**src/rtl/seq_divider_pkg.sv**
```systemverilog
// Shared widths, FSM encoding and constants for the sequential restoring divider.
package seq_divider_pkg;

  localparam int DW = 11;
  localparam int VW = 10;

  typedef enum logic [1:0] {
    IDLE = 2'd0,
    CALC = 2'd1,
    DONE = 2'd2
  } state_t;

  // Quotient reported when the divisor is zero (saturates to all ones).
  localparam logic [DW-1:0] DIV0_QUOTIENT = '1;

endpackage

```
**src/rtl/seq_divider_div_step.sv**
```systemverilog
// One restoring-division step: shift in a dividend bit, then subtract the divisor if it fits.
module div_step #(
  parameter int VW = 10
) (
  input  logic [VW:0]   partial,
  input  logic          in_bit,
  input  logic [VW-1:0] divisor,
  output logic [VW:0]   next_partial,
  output logic          q_bit
);

  logic [VW:0] shifted;
  logic [VW:0] trial;

  // partial < divisor always holds, so dropping its MSB on the shift loses nothing.
  always_comb begin
    shifted      = {partial[VW-1:0], in_bit};
    trial        = shifted - {1'b0, divisor};
    q_bit        = (shifted >= {1'b0, divisor});
    next_partial = q_bit ? trial : shifted;
  end

endmodule

```
**src/rtl/seq_divider.sv**
```systemverilog
// Multi-cycle restoring divider with valid/ready handshakes on both sides.
module seq_divider
  import seq_divider_pkg::*;
#(
  parameter int DW = seq_divider_pkg::DW,
  parameter int VW = seq_divider_pkg::VW
) (
  input  logic          clk,
  input  logic          rst_n,
  input  logic          in_valid,
  output logic          in_ready,
  input  logic [DW-1:0] dividend,
  input  logic [VW-1:0] divisor,
  output logic          out_valid,
  input  logic          out_ready,
  output logic [DW-1:0] quotient,
  output logic [VW-1:0] remainder,
  output logic          div_by_zero
);

  localparam int CW = $clog2(DW);

  state_t        state;
  logic [DW-1:0] shift_reg;
  logic [VW-1:0] divisor_reg;
  logic [VW:0]   partial;
  logic [CW-1:0] count;

  logic [VW:0]   next_partial;
  logic          q_bit;

  div_step #(.VW(VW)) u_step (
    .partial      (partial),
    .in_bit       (shift_reg[DW-1]),
    .divisor      (divisor_reg),
    .next_partial (next_partial),
    .q_bit        (q_bit)
  );

  // The dividend shifts out of the MSB while quotient bits fill in from the LSB.
  always_ff @(posedge clk or negedge rst_n) begin
    if (!rst_n) begin
      state       <= IDLE;
      in_ready    <= 1'b1;
      out_valid   <= 1'b0;
      shift_reg   <= '0;
      divisor_reg <= '0;
      partial     <= '0;
      count       <= '0;
      quotient    <= '0;
      remainder   <= '0;
      div_by_zero <= 1'b0;
    end else begin
      case (state)
        IDLE: begin
          if (in_valid) begin
            in_ready <= 1'b0;
            if (divisor == '0) begin
              state       <= DONE;
              out_valid   <= 1'b1;
              quotient    <= DIV0_QUOTIENT;
              remainder   <= '0;
              div_by_zero <= 1'b1;
            end else begin
              state       <= CALC;
              shift_reg   <= dividend;
              divisor_reg <= divisor;
              partial     <= '0;
              count       <= CW'(DW - 1);
            end
          end
        end
        CALC: begin
          shift_reg <= {shift_reg[DW-2:0], q_bit};
          partial   <= next_partial;
          count     <= count - CW'(1);
          if (count == '0) begin
            state       <= DONE;
            out_valid   <= 1'b1;
            quotient    <= {shift_reg[DW-2:0], q_bit};
            remainder   <= next_partial[VW-1:0];
            div_by_zero <= 1'b0;
          end
        end
        DONE: begin
          if (out_ready) begin
            state     <= IDLE;
            out_valid <= 1'b0;
            in_ready  <= 1'b1;
          end
        end
        default: begin
          state     <= IDLE;
          out_valid <= 1'b0;
          in_ready  <= 1'b1;
        end
      endcase
    end
  end

endmodule

```
**config.mk**
```make
export PLATFORM = ihp-sg13g2
export DESIGN_NAME = seq_divider
export DESIGN_NICKNAME = d
export VERILOG_FILES = /design/src/rtl/seq_divider_pkg.sv /design/src/rtl/seq_divider_div_step.sv /design/src/rtl/seq_divider.sv
export SDC_FILE = /design/constraint.sdc
export NUM_CORES = 1
export LEC_CHECK = 0
export BUFFER_PORTS_ARGS = -buffer_cell sg13g2_buf_4
export CORE_MARGIN = 35
export CORE_UTILIZATION = 40
export CTS_BUF_LIST = sg13g2_buf_4
export DETAILED_ROUTE_END_ITERATION = 10
export GPL_TIMING_DRIVEN = 1
export SLEW_MARGIN = 10
export SYNTH_ARGS = -nofsm -noshare
export SYNTH_HDL_FRONTEND = slang
export SYNTH_SLANG_ARGS = --single-unit
export TNS_END_PERCENT = 30
```
**constraint.sdc**
```tcl
create_clock -name clk -period 1.7 [get_ports clk]
set_input_delay 0.17 -clock clk [delete_from_list [all_inputs] [get_ports clk]]
set_output_delay 0.17 -clock clk [all_outputs]
set_load 0.02 [all_outputs]
```
==> results of run 1 <==
==> through the flow <==
stage	instance area, um2	setup TNS [ns]	worst slack, ns
6_report	7738	0	0.08871
5_1_grt	7738	-0.01645	-0.008975
4_1_cts	7695	0	0.01169
3_5_place_dp	7432	0	0.02274
3_3_place_gp	7432	0	0.1068
2_1_floorplan	6644	0	0.2078
==> timing repair <==
| action | CTS | global route |
|---|---|---|
| endpoints found under the hold margin | 0 | 0 |
| resized for setup | 0 | 3 |
| endpoints found under the setup margin | 0 | 22 |
| setup buffers | 0 | 3 |
==> routing by layer <==
layer   up-vias  routed length (um)  track usage [%]  share of wire, %
Metal1     1753                   -                -                 -
Metal2     1503                6919            11.07                51
Metal3       53                6456            7.962                47
Metal4        0                 296          0.04437               2.2
Metal5        -                   0                0                 0
==> critical path: stages, from the launching register on <==
cell and delay, ns:
dfrbpq_1 0.26, nor2b_1 0.08, a21o_1 0.13, a21o_1 0.11, a221oi_1 0.14, buf_2 0.13, o21ai_1 0.09, buf_2 0.13
a21oi_1 0.20, nand4_1 0.18, nand3b_1 0.06
==> cell families (layout without fill, tap and decap cells) <==
family                 count (synthesis)  in the layout
flip-flops                            61             61
multiplexers                          12             12
AND/OR/NAND/NOR                      177            177
XOR/XNOR                               8              8
AO/OA/AOI/OAI                        117            117
buffers and inverters                 60            161
==> power by group through the flow <==
| stage | sequential [W] | clock, W | combinational, W |
|---|---|---|---|
| finish | 0.00316 | 0.000717 | 0.00318 |
| global route | 0.00322 | 0.000796 | 0.00353 |
| floorplan | 0.00319 | 0 | 0.00218 |
| CTS | 0.00316 | 0.000743 | 0.00313 |
| detailed placement | 0.00318 | 0 | 0.00312 |
| global placement | 0.00317 | 0 | 0.00307 |
==> layout make-up <==
cell class | count | area, um2
Inverter | 27 | 150.6
Sequential cell | 61 | 2990
Clock inverter | 3 | 16.33
Fill cell | 978 | 8308
Clock buffer | 17 | 246.8
Multi-Input combinational cell | 314 | 3092
Timing Repair Buffer | 114 | 1243
==> synthesized netlist by cell type (12+ instances only) <==
cell type	number
nor2_1	21
nand2_1	43
o21ai_1	55
a21oi_1	32
mux2_1	12
a21o_1	15
dfrbpq_1	61
nand3_1	25
inv_1	25
buf_1	19
and2_1	25
nand4_1	12
==> worst max-delay path by stage <==
stage	from	endpoint	slack [ns]	cells past startpoint
after floorplan	partial[0]$_DFFE_PN0P_	remainder[9]$_DFFE_PN0P_	0.21	11
after global placement	partial[1]$_DFFE_PN0P_	partial[0]$_DFFE_PN0P_	0.11	9
after detailed placement	partial[1]$_DFFE_PN0P_	partial[6]$_DFFE_PN0P_	0.02	9
after CTS	partial[1]$_DFFE_PN0P_	remainder[6]$_DFFE_PN0P_	0.01	9
after global routing	partial[1]$_DFFE_PN0P_	partial[4]$_DFFE_PN0P_	-0.009	10
final	partial[1]$_DFFE_PN0P_	remainder[4]$_DFFE_PN0P_	0.09	10
==> results.py, run 1 <==
metrics = {
    "run_status": {
        "status": "finished with violations",
        "violations": "max-fanout violations",
    },
    "synthesis": {
        "synth_nets": 460,
        "synth_cells": 435,
        "synth-simple-area-share_pct": 24.03,
        "yosys-top-cells-area": "dfrbpq_1 45%, o21ai_1 7.5%, nand2_1 4.7%",
        "synth.area.mux_share_pct": 3.277,
        "synth_seq_area_share_pct": 44.98,
        "synth_flop_cell": "dfrbpq_1",
        "yosys.area.top_type": "dfrbpq_1",
        "ys_ff_latch": 61,
        "synth_top_area_share_pct": 44.98,
        "synth.avg_cell_area_um2": 15.27,
        "synth_comb_area_leader": "simple AND/OR/NAND/NOR gates",
        "syn_area_um2": 6644,
        "yosys.cell_types.count": 34,
        "synth_compound_area_share_pct": 17.47,
        "synth-xor-area-share_pct": 1.748,
        "yosysWarnings": 1,
    },
    "global_routing": {
        "grt_max_degree": 17,
        "grt_pass1_wl_mm": 21.34,
        "grt_remaining_overflow": 0,
        "antenna_found_initial": 0,
        "grtUsageTotal_pct": 4.691,
        "grt_pass1_vias": 3355,
    },
    "clocking": {
        "cts_hold_buf": 0,
        "numCtsBuffers": 17,
        "cts_tree": "built",
        "clock_latency_ns": 0.28,
        "htreeDepth": 4,
        "path_clk_slew_ns": 0.04,
        "cts_root_buf": "buf_4",
        "clock-sinks": 61,
        "clk_path_buf_depth": 2,
    },
    "floorplanning": {
        "rows": 33,
        "fp.dieH_um": 198.9,
        "io_pins": 49,
        "die_area_um2": 39560,
        "initial_core_util_pct": 41.41,
        "nWellTaps": 0,
        "core-area_um2": 16050,
        "die_w_um": 198.9,
    },
    "power_and_ir_drop": {
        "p_leak_nw": 557.6,
        "combPwrFrac_pct": 45.1,
        "p_per_area_nw_per_um2": 911.6,
        "p_sw_w": 0.002483,
        "intPower_w": 0.004571,
        "p_sw_share_pct": 35.20,
        "p_total_w": 0.007054,
        "pwr-share-seq_pct": 44.8,
        "irDropWorstVdd_uv": 22570,
        "clkPwrFrac_pct": 10.2,
    },
    "min_path": {
        "hold_path_end": "divisor_reg[3]$_DFFE_PN0P_",
        "hp-class": "input pin to register",
        "hold_depth": 2,
        "hold_start": "divisor[3]",
    },
    "worst_setup_path": {
        "criticalPathCategory": "register to register",
        "crit_fanout": 8,
        "r2r-start": "partial[1]$_DFFE_PN0P_",
        "endpoint_kind": "register",
        "rrSetupSlack_ns": 0.09,
        "worstPathArrival_ns": 1.76,
        "start_kind": "register",
        "worstPathRequired_ns": 1.85,
        "worstRegToRegCells": 10,
        "reg2reg_to": "remainder[4]$_DFFE_PN0P_",
    },
    "sta": {
        "worst_hold_slack_ns": 0.08458,
        "relSlewSlack_pct": 88.16,
        "fin_skew_ns": 0.009895,
        "post-route-period-util_pct": 94.78,
        "min_period_ns": 1.611,
        "drv_slew": 0,
        "max_freq_mhz": 620.6,
        "worst_slew_pin_slew_ns": 0.2970,
        "rsz0062_at_grt": "true",
        "drv_fanout": 1,
        "finalSetupViolations": 0,
        "hold_violations": 0,
    },
    "placement": {
        "place_hpwl_mm": 10.86,
        "place.gp.congestion": 0.5039,
        "io_buffers": 48,
        "place_inst": 513,
    },
    "final_layout": {
        "syn_to_final_growth_pct": 16.47,
        "diodes": 0,
        "final_common_cell": "buf_4",
        "nets": 560,
        "final_util_pct": 48.22,
        "layout-drive-gt1-share_pct": 16.42,
        "final_cell_mix": "67 x buf_4, 60 x dfrbpq_1, 55 x o21ai_1, 51 x buf_1, 43 x nand2_1",
        "final_cells": 536,
    },
    "detailed_routing": {
        "drtIter0Drc": 140,
        "wl_mm": 13.67,
        "drc_errors": 0,
        "postRouteAntennaNets": 0,
        "route.vias.total": 3309,
        "wl_per_cell_um": 25.51,
        "avgViaCountPerCell": 6.174,
        "first_pass_iters": 4,
    },
    "run": {
        "drv_cap": 0,
    },
}
Power figures use the tool's default switching activity.
==> run 2, diff against run 1 <==
--- a/config.mk
+++ b/config.mk
@@ -5,11 +5,11 @@
 export SDC_FILE = /design/constraint.sdc
 export NUM_CORES = 1
 export LEC_CHECK = 0
-export BUFFER_PORTS_ARGS = -buffer_cell sg13g2_buf_4
 export CORE_MARGIN = 35
 export CORE_UTILIZATION = 40
 export CTS_BUF_LIST = sg13g2_buf_4
 export DETAILED_ROUTE_END_ITERATION = 10
+export DONT_BUFFER_PORTS = 1
 export GPL_TIMING_DRIVEN = 1
 export SLEW_MARGIN = 10
 export SYNTH_ARGS = -nofsm -noshare
==> run 2 against run 1 <==
Sequential share of layout area up 3.3 points. Design area down 7.9%. Non-clock buffer count down 51. Combinational power down 14%. Maximum frequency up 3.0%. Setup slack better by 0.047 ns. Largest cell class unchanged. The flow finishes with violations (negative hold slack, max-fanout violations). First-iteration DRC count down 11%. Total power down 3.7%. Utilization down 3.8 points. Worst hold slack worse by 0.086 ns. Wire length down 1.8%. Highest routed layer is now Metal5. Global-route usage down 0.19 points.
==> results.py, run 2 (same netlist as run 1, synthesis figures left out) <==
metrics = {
    "clocking": {
        "clk_path_buf_depth": 2,
        "htreeDepth": 4,
        "path_clk_slew_ns": 0.04,
        "numCtsBuffers": 17,
        "clock-sinks": 61,
        "clock_latency_ns": 0.28,
        "cts_root_buf": "buf_4",
        "cts_tree": "built",
    },
    "placement": {
        "place_ws_ns": 0.09199,
        "io_buffers": 0,
        "place.gp.congestion": 0.5074,
        "place_area_um2": 6639,
        "place_hpwl_mm": 10.16,
    },
    "final_layout": {
        "nets": 509,
        "final_cell_mix": "59 x dfrbpq_1, 55 x o21ai_1, 43 x nand2_1, 41 x buf_1, 28 x a21oi_1",
        "nFillCells": 963,
        "final_common_cell": "dfrbpq_1",
        "layout-drive-gt1-share_pct": 9.485,
        "regArea_um2": 2992,
        "syn_to_final_growth_pct": 7.291,
        "finalInstanceArea_um2": 7129,
        "final_util_pct": 44.43,
        "diodes": 0,
        "multiInputGateArea_um2": 3119,
    },
    "global_routing": {
        "grt_pass1_wl_mm": 20.11,
        "antenna_found_initial": 0,
        "grt_max_degree": 62,
        "grtUsageTotal_pct": 4.502,
        "grt_remaining_overflow": 0,
        "grt_pass1_vias": 3000,
    },
    "floorplanning": {
        "fp.dieH_um": 198.9,
        "io_pins": 49,
        "die_area_um2": 39560,
        "die_w_um": 198.9,
        "initial_core_util_pct": 41.41,
        "rows": 33,
        "nWellTaps": 0,
        "core-area_um2": 16050,
    },
    "sta": {
        "post-route-period-util_pct": 92.03,
        "worst_slew_pin_slew_ns": 0.4575,
        "fin_skew_ns": 0.006727,
        "min_period_ns": 1.565,
        "hold_violations": 7,
        "finalSetupViolations": 0,
        "fin_ws_ns": 0.1355,
        "max_freq_mhz": 639.2,
        "worst_hold_slack_ns": -0.001875,
        "relSlewSlack_pct": 81.75,
        "drv_fanout": 1,
        "drv_slew": 0,
    },
    "worst_setup_path": {
        "start_kind": "register",
        "max_stage_delay_ns": 0.18,
        "crit_fanout": 5,
        "endpoint_kind": "register",
        "criticalPathCategory": "register to register",
        "worstPathArrival_ns": 1.73,
        "cp_cell_sequence": "nand2b_2 -> a221oi_1 -> a21o_1 -> a221oi_1 -> buf_2 -> a22oi_1 -> buf_1 -> nand3b_1 -> mux2_1 -> a21o_1",
        "worstPathRequired_ns": 1.87,
        "cp_slowest_cell": "dfrbpq_1",
    },
    "detailed_routing": {
        "wl_per_cell_um": 27.69,
        "first_pass_iters": 4,
        "avgViaCountPerCell": 6.384,
        "drtIter0Drc": 125,
        "wl_mm": 13.43,
        "route.vias.total": 3096,
        "drc_errors": 0,
        "postRouteAntennaNets": 0,
    },
    "run_status": {
        "violations": "negative hold slack, max-fanout violations",
        "status": "finished with violations",
    },
    "power_and_ir_drop": {
        "irDropWorstVdd_uv": 8866,
        "p_per_area_nw_per_um2": 952.5,
        "p_leak_nw": 594.9,
    },
    "min_path": {
        "hp-class": "input pin to asynchronous set/reset pin",
    },
    "run": {
        "drv_cap": 0,
    },
}
run 2: final timing paths:
| path | slack (ns) | from | to | depth (start not counted) |
|---|---|---|---|---|
| worst max-delay path | 0.14 | shift_reg[10]$_DFFE_PN0P_ | remainder[9]$_DFFE_PN0P_ | 10 |
| worst min-delay path | -0.002 | rst_n | divisor_reg[0]$_DFFE_PN0P_ | 0 |
| worst max register to register | 0.14 | shift_reg[10]$_DFFE_PN0P_ | remainder[9]$_DFFE_PN0P_ | 10 |
| worst min register to register | 0.30 | shift_reg[6]$_DFFE_PN0P_ | shift_reg[6]$_DFFE_PN0P_ | 2 |
| max in group asynchronous | 1.66 | rst_n | state[1]$_DFFE_PN0P_ | 0 |
| min in group clk | 0.03 | in_valid | state[0]$_DFFE_PN0P_ | 2 |
run 2: timing repair:
item,4_1_cts,5_1_grt
hold buffers,0,9
setup endpoints to repair,0,20
endpoints found under the hold margin,0,9
resized for setup,0,12
setup buffers,0,5
run 2: through the flow:
| stage | hold slack (ns) | std cells | setup TNS [ns] | total power [W] |
|---|---|---|---|---|
| 6_report | -0.001875 | 485 | 0 | 0.006790 |
| 5_1_grt | 0.002183 | 485 | -0.01770 | 0.007267 |
| 4_1_cts | 0.004375 | 471 | 0 | 0.006708 |
| 3_5_place_dp | 0.2916 | 451 | 0 | 0.005970 |
| 3_3_place_gp | 0.2846 | 451 | 0 | 0.005918 |
| 2_1_floorplan | 0.2670 | 435 | 0 | 0.005370 |
run 2: power by group:
part	internal [W]	total (W)	switching, W
Sequential	0.00285	0.00334	0.000496
Combinational	0.00114	0.00273	0.00159
Clock	0.000368	0.000717	0.000349
Total	0.00435	0.00679	0.00244
run 2: cell type report:
cell class,count,share of cell area [%]
multi-input combinational,314,43.75
sequential,61,41.97
timing repair buffer,63,8.450
clock buffer,17,3.461
inverter,27,2.138
clock inverter,3,0.2291
run 2: worst max-delay path: cells and delay by family, from the launching register on:
family	cells	cell delay [ns]
AO/OA/AOI/OAI	5	0.58
buffers and inverters	2	0.22
multiplexers	1	0.17
flip-flops	1	0.18
AND/OR/NAND/NOR	2	0.30
run 2: routing by layer:
layer | up-vias | wire length (um) | track usage (%) | share of wire (%)
Metal3 | 56 | 6392 | 7.760 | 48
Metal1 | 1647 | - | - | -
Metal4 | 2 | 279 | 0 | 2.1
Metal5 | - | 3 | 0 | 0.022
Metal2 | 1391 | 6752 | 10.51 | 50
==> run 3, diff against run 2 <==
--- a/config.mk
+++ b/config.mk
@@ -5,11 +5,11 @@
 export SDC_FILE = /design/constraint.sdc
 export NUM_CORES = 1
 export LEC_CHECK = 0
+export BUFFER_PORTS_ARGS = -buffer_cell sg13g2_buf_4
 export CORE_MARGIN = 35
 export CORE_UTILIZATION = 40
 export CTS_BUF_LIST = sg13g2_buf_4
 export DETAILED_ROUTE_END_ITERATION = 10
-export DONT_BUFFER_PORTS = 1
 export GPL_TIMING_DRIVEN = 1
 export SLEW_MARGIN = 10
 export SYNTH_ARGS = -nofsm -noshare
==> constraint.sdc (replaced) <==
create_clock -name clk -period 1.7 [get_ports clk]
set_input_delay 0.34 -clock clk [delete_from_list [all_inputs] [get_ports clk]]
set_output_delay 0.34 -clock clk [all_outputs]
set_load 0.02 [all_outputs]
==> run 3 against run 2 <==
The run ends with max-fanout violations unresolved. Clock power is essentially flat. Die area is the same. First-iteration DRC count grew 39%. Non-clock buffer count grew 65. Global-route usage grew 0.33 points. Critical path depth grew 1. Maximum frequency shrank 4.7%. Total power grew 6.1%. Count of clock-buffer cells in the layout is the same. Critical path type unchanged. Highest routed layer unchanged.
==> results.py, run 3 (same netlist as run 1, synthesis figures left out) <==
metrics = {
    "run_status": {
        "status": "finished with violations",
        "violations": "max-fanout violations",
    },
    "detailed_routing": {
        "wl_mm": 14.05,
        "wl_per_cell_um": 25.54,
        "first_pass_iters": 5,
        "wl_metal3_mm": 6.578,
        "wl_metal4_um": 396,
        "wl_metal2_mm": 7.055,
        "postRouteAntennaNets": 0,
        "route.vias.total": 3348,
        "drc_errors": 0,
        "avgViaCountPerCell": 6.087,
        "drtIter0Drc": 174,
    },
    "global_routing": {
        "grt_remaining_overflow": 0,
        "grt_pass1_vias": 3420,
        "grt_max_degree": 17,
        "grtUsageTotal_pct": 4.829,
        "grt_pass1_wl_mm": 21.94,
        "antenna_found_initial": 0,
    },
    "sta": {
        "fin_skew_ns": 0.008079,
        "min_period_ns": 1.642,
        "max_freq_mhz": 609.2,
        "relSlewSlack_pct": 87.82,
        "finalSetupTns_ns": 0,
        "drv_fanout": 1,
        "hold_violations": 0,
        "post-route-period-util_pct": 96.56,
        "drv_slew": 0,
        "worst_slew_pin_slew_ns": 0.3054,
        "finalSetupViolations": 0,
        "fin_ws_ns": 0.05848,
        "rsz0062_at_grt": "true",
    },
    "final_layout": {
        "syn_to_final_growth_pct": 19.12,
        "final_common_cell": "buf_4",
        "nFillCells": 976,
        "layout-drive-gt1-share_pct": 18.36,
        "nets": 574,
        "multiInputGateArea_um2": 3124,
        "diodes": 0,
        "regArea_um2": 2992,
        "final_cell_mix": "67 x buf_4, 59 x dfrbpq_1, 59 x buf_1, 55 x o21ai_1, 43 x nand2_1",
    },
    "worst_setup_path": {
        "worstPathArrival_ns": 1.80,
        "worstPathRequired_ns": 1.86,
        "criticalPathCategory": "register to register",
        "crit_fanout": 8,
        "start_kind": "register",
        "worstRegToRegCells": 11,
        "endpoint_kind": "register",
    },
    "placement": {
        "place.gp.congestion": 0.5018,
        "place_ws_ns": 0.004676,
        "place_hpwl_mm": 11.33,
        "io_buffers": 48,
    },
    "power_and_ir_drop": {
        "p_per_area_nw_per_um2": 909.9,
        "p_leak_nw": 549.8,
        "irDropWorstVdd_uv": 15770,
        "p_total_w": 0.007201,
    },
    "floorplanning": {
        "die_area_um2": 39560,
        "rows": 33,
        "nWellTaps": 0,
        "core-area_um2": 16050,
        "fp.dieH_um": 198.9,
        "die_w_um": 198.9,
        "io_pins": 49,
        "initial_core_util_pct": 41.41,
    },
    "clocking": {
        "htreeDepth": 4,
        "path_clk_slew_ns": 0.04,
        "clock_latency_ns": 0.28,
        "clock-sinks": 61,
        "cts_root_buf": "buf_4",
        "clk_path_buf_depth": 2,
        "cts_tree": "built",
        "numCtsBuffers": 17,
    },
    "min_path": {
        "hp-class": "input pin to register",
        "hold_depth": 2,
    },
    "run": {
        "drv_cap": 0,
    },
}
run 3: routing by layer:
layer / GRT usage (%) / share of wire (%) / up-vias
Metal1: - / - / 1773
Metal2: 11.42 / 50 / 1495
Metal3: 8.198 / 47 / 78
Metal4: 0.01109 / 2.8 / 2
Metal5: 0 / 0.12 / -
run 3: stage by stage:
stage,util [%],instance area [um2],cells,hold slack [ns]
floorplan,-,6644,435,0.2730
global placement,46.96,7535,520,0.2790
detailed placement,46.96,7535,520,0.2850
CTS,48.65,7807,541,0.2375
global route,49.32,7914,550,0.2168
finish,49.32,7914,550,0.2574
run 3: layout make-up:
cell class | count | area share (%)
flip-flops and latches | 61 | 37.80
clock buffers | 17 | 3.118
inverters | 27 | 1.903
multi-input cells | 314 | 39.48
clock inverters | 3 | 0.2063
repair buffers | 128 | 17.49
run 3: power by group:
group	switching, W	internal [W]
clock	0.000347	0.000368
combinational	0.00186	0.00145
sequential	0.000329	0.00284
run 3: final timing paths:
kind                                           start                         end  slack, ns
setup / recovery           shift_reg[10]$_DFFE_PN0P_      partial[3]$_DFFE_PN0P_       0.06
hold / removal                            divisor[7]  divisor_reg[7]$_DFFE_PN0P_       0.26
setup reg to reg           shift_reg[10]$_DFFE_PN0P_      partial[3]$_DFFE_PN0P_       0.06
hold reg to reg              quotient[0]$_DFFE_PN0P_     quotient[0]$_DFFE_PN0P_       0.29
max in group asynchronous                      rst_n     quotient[6]$_DFFE_PN0P_       0.97
min in group asynchronous                      rst_n    remainder[0]$_DFFE_PN0P_       0.27
run 3: what timing repair did:
action / CTS / global route
resized for setup: 0 / 11
pin swaps: 1 / 13
setup buffers: 1 / 9
endpoints found under the setup margin: 1 / 21
hold buffers: 0 / 0
run 3: critical path, cell delays in order (launching register included):
cell and delay, ns:
dfrbpq_1 0.18, nand2b_2 0.14, a221oi_1 0.16, a21o_1 0.14, a221oi_1 0.08, buf_2 0.11, a22oi_1 0.14, nand3_1 0.18
buf_2 0.16, buf_2 0.09, a21o_1 0.10, nand3_1 0.04
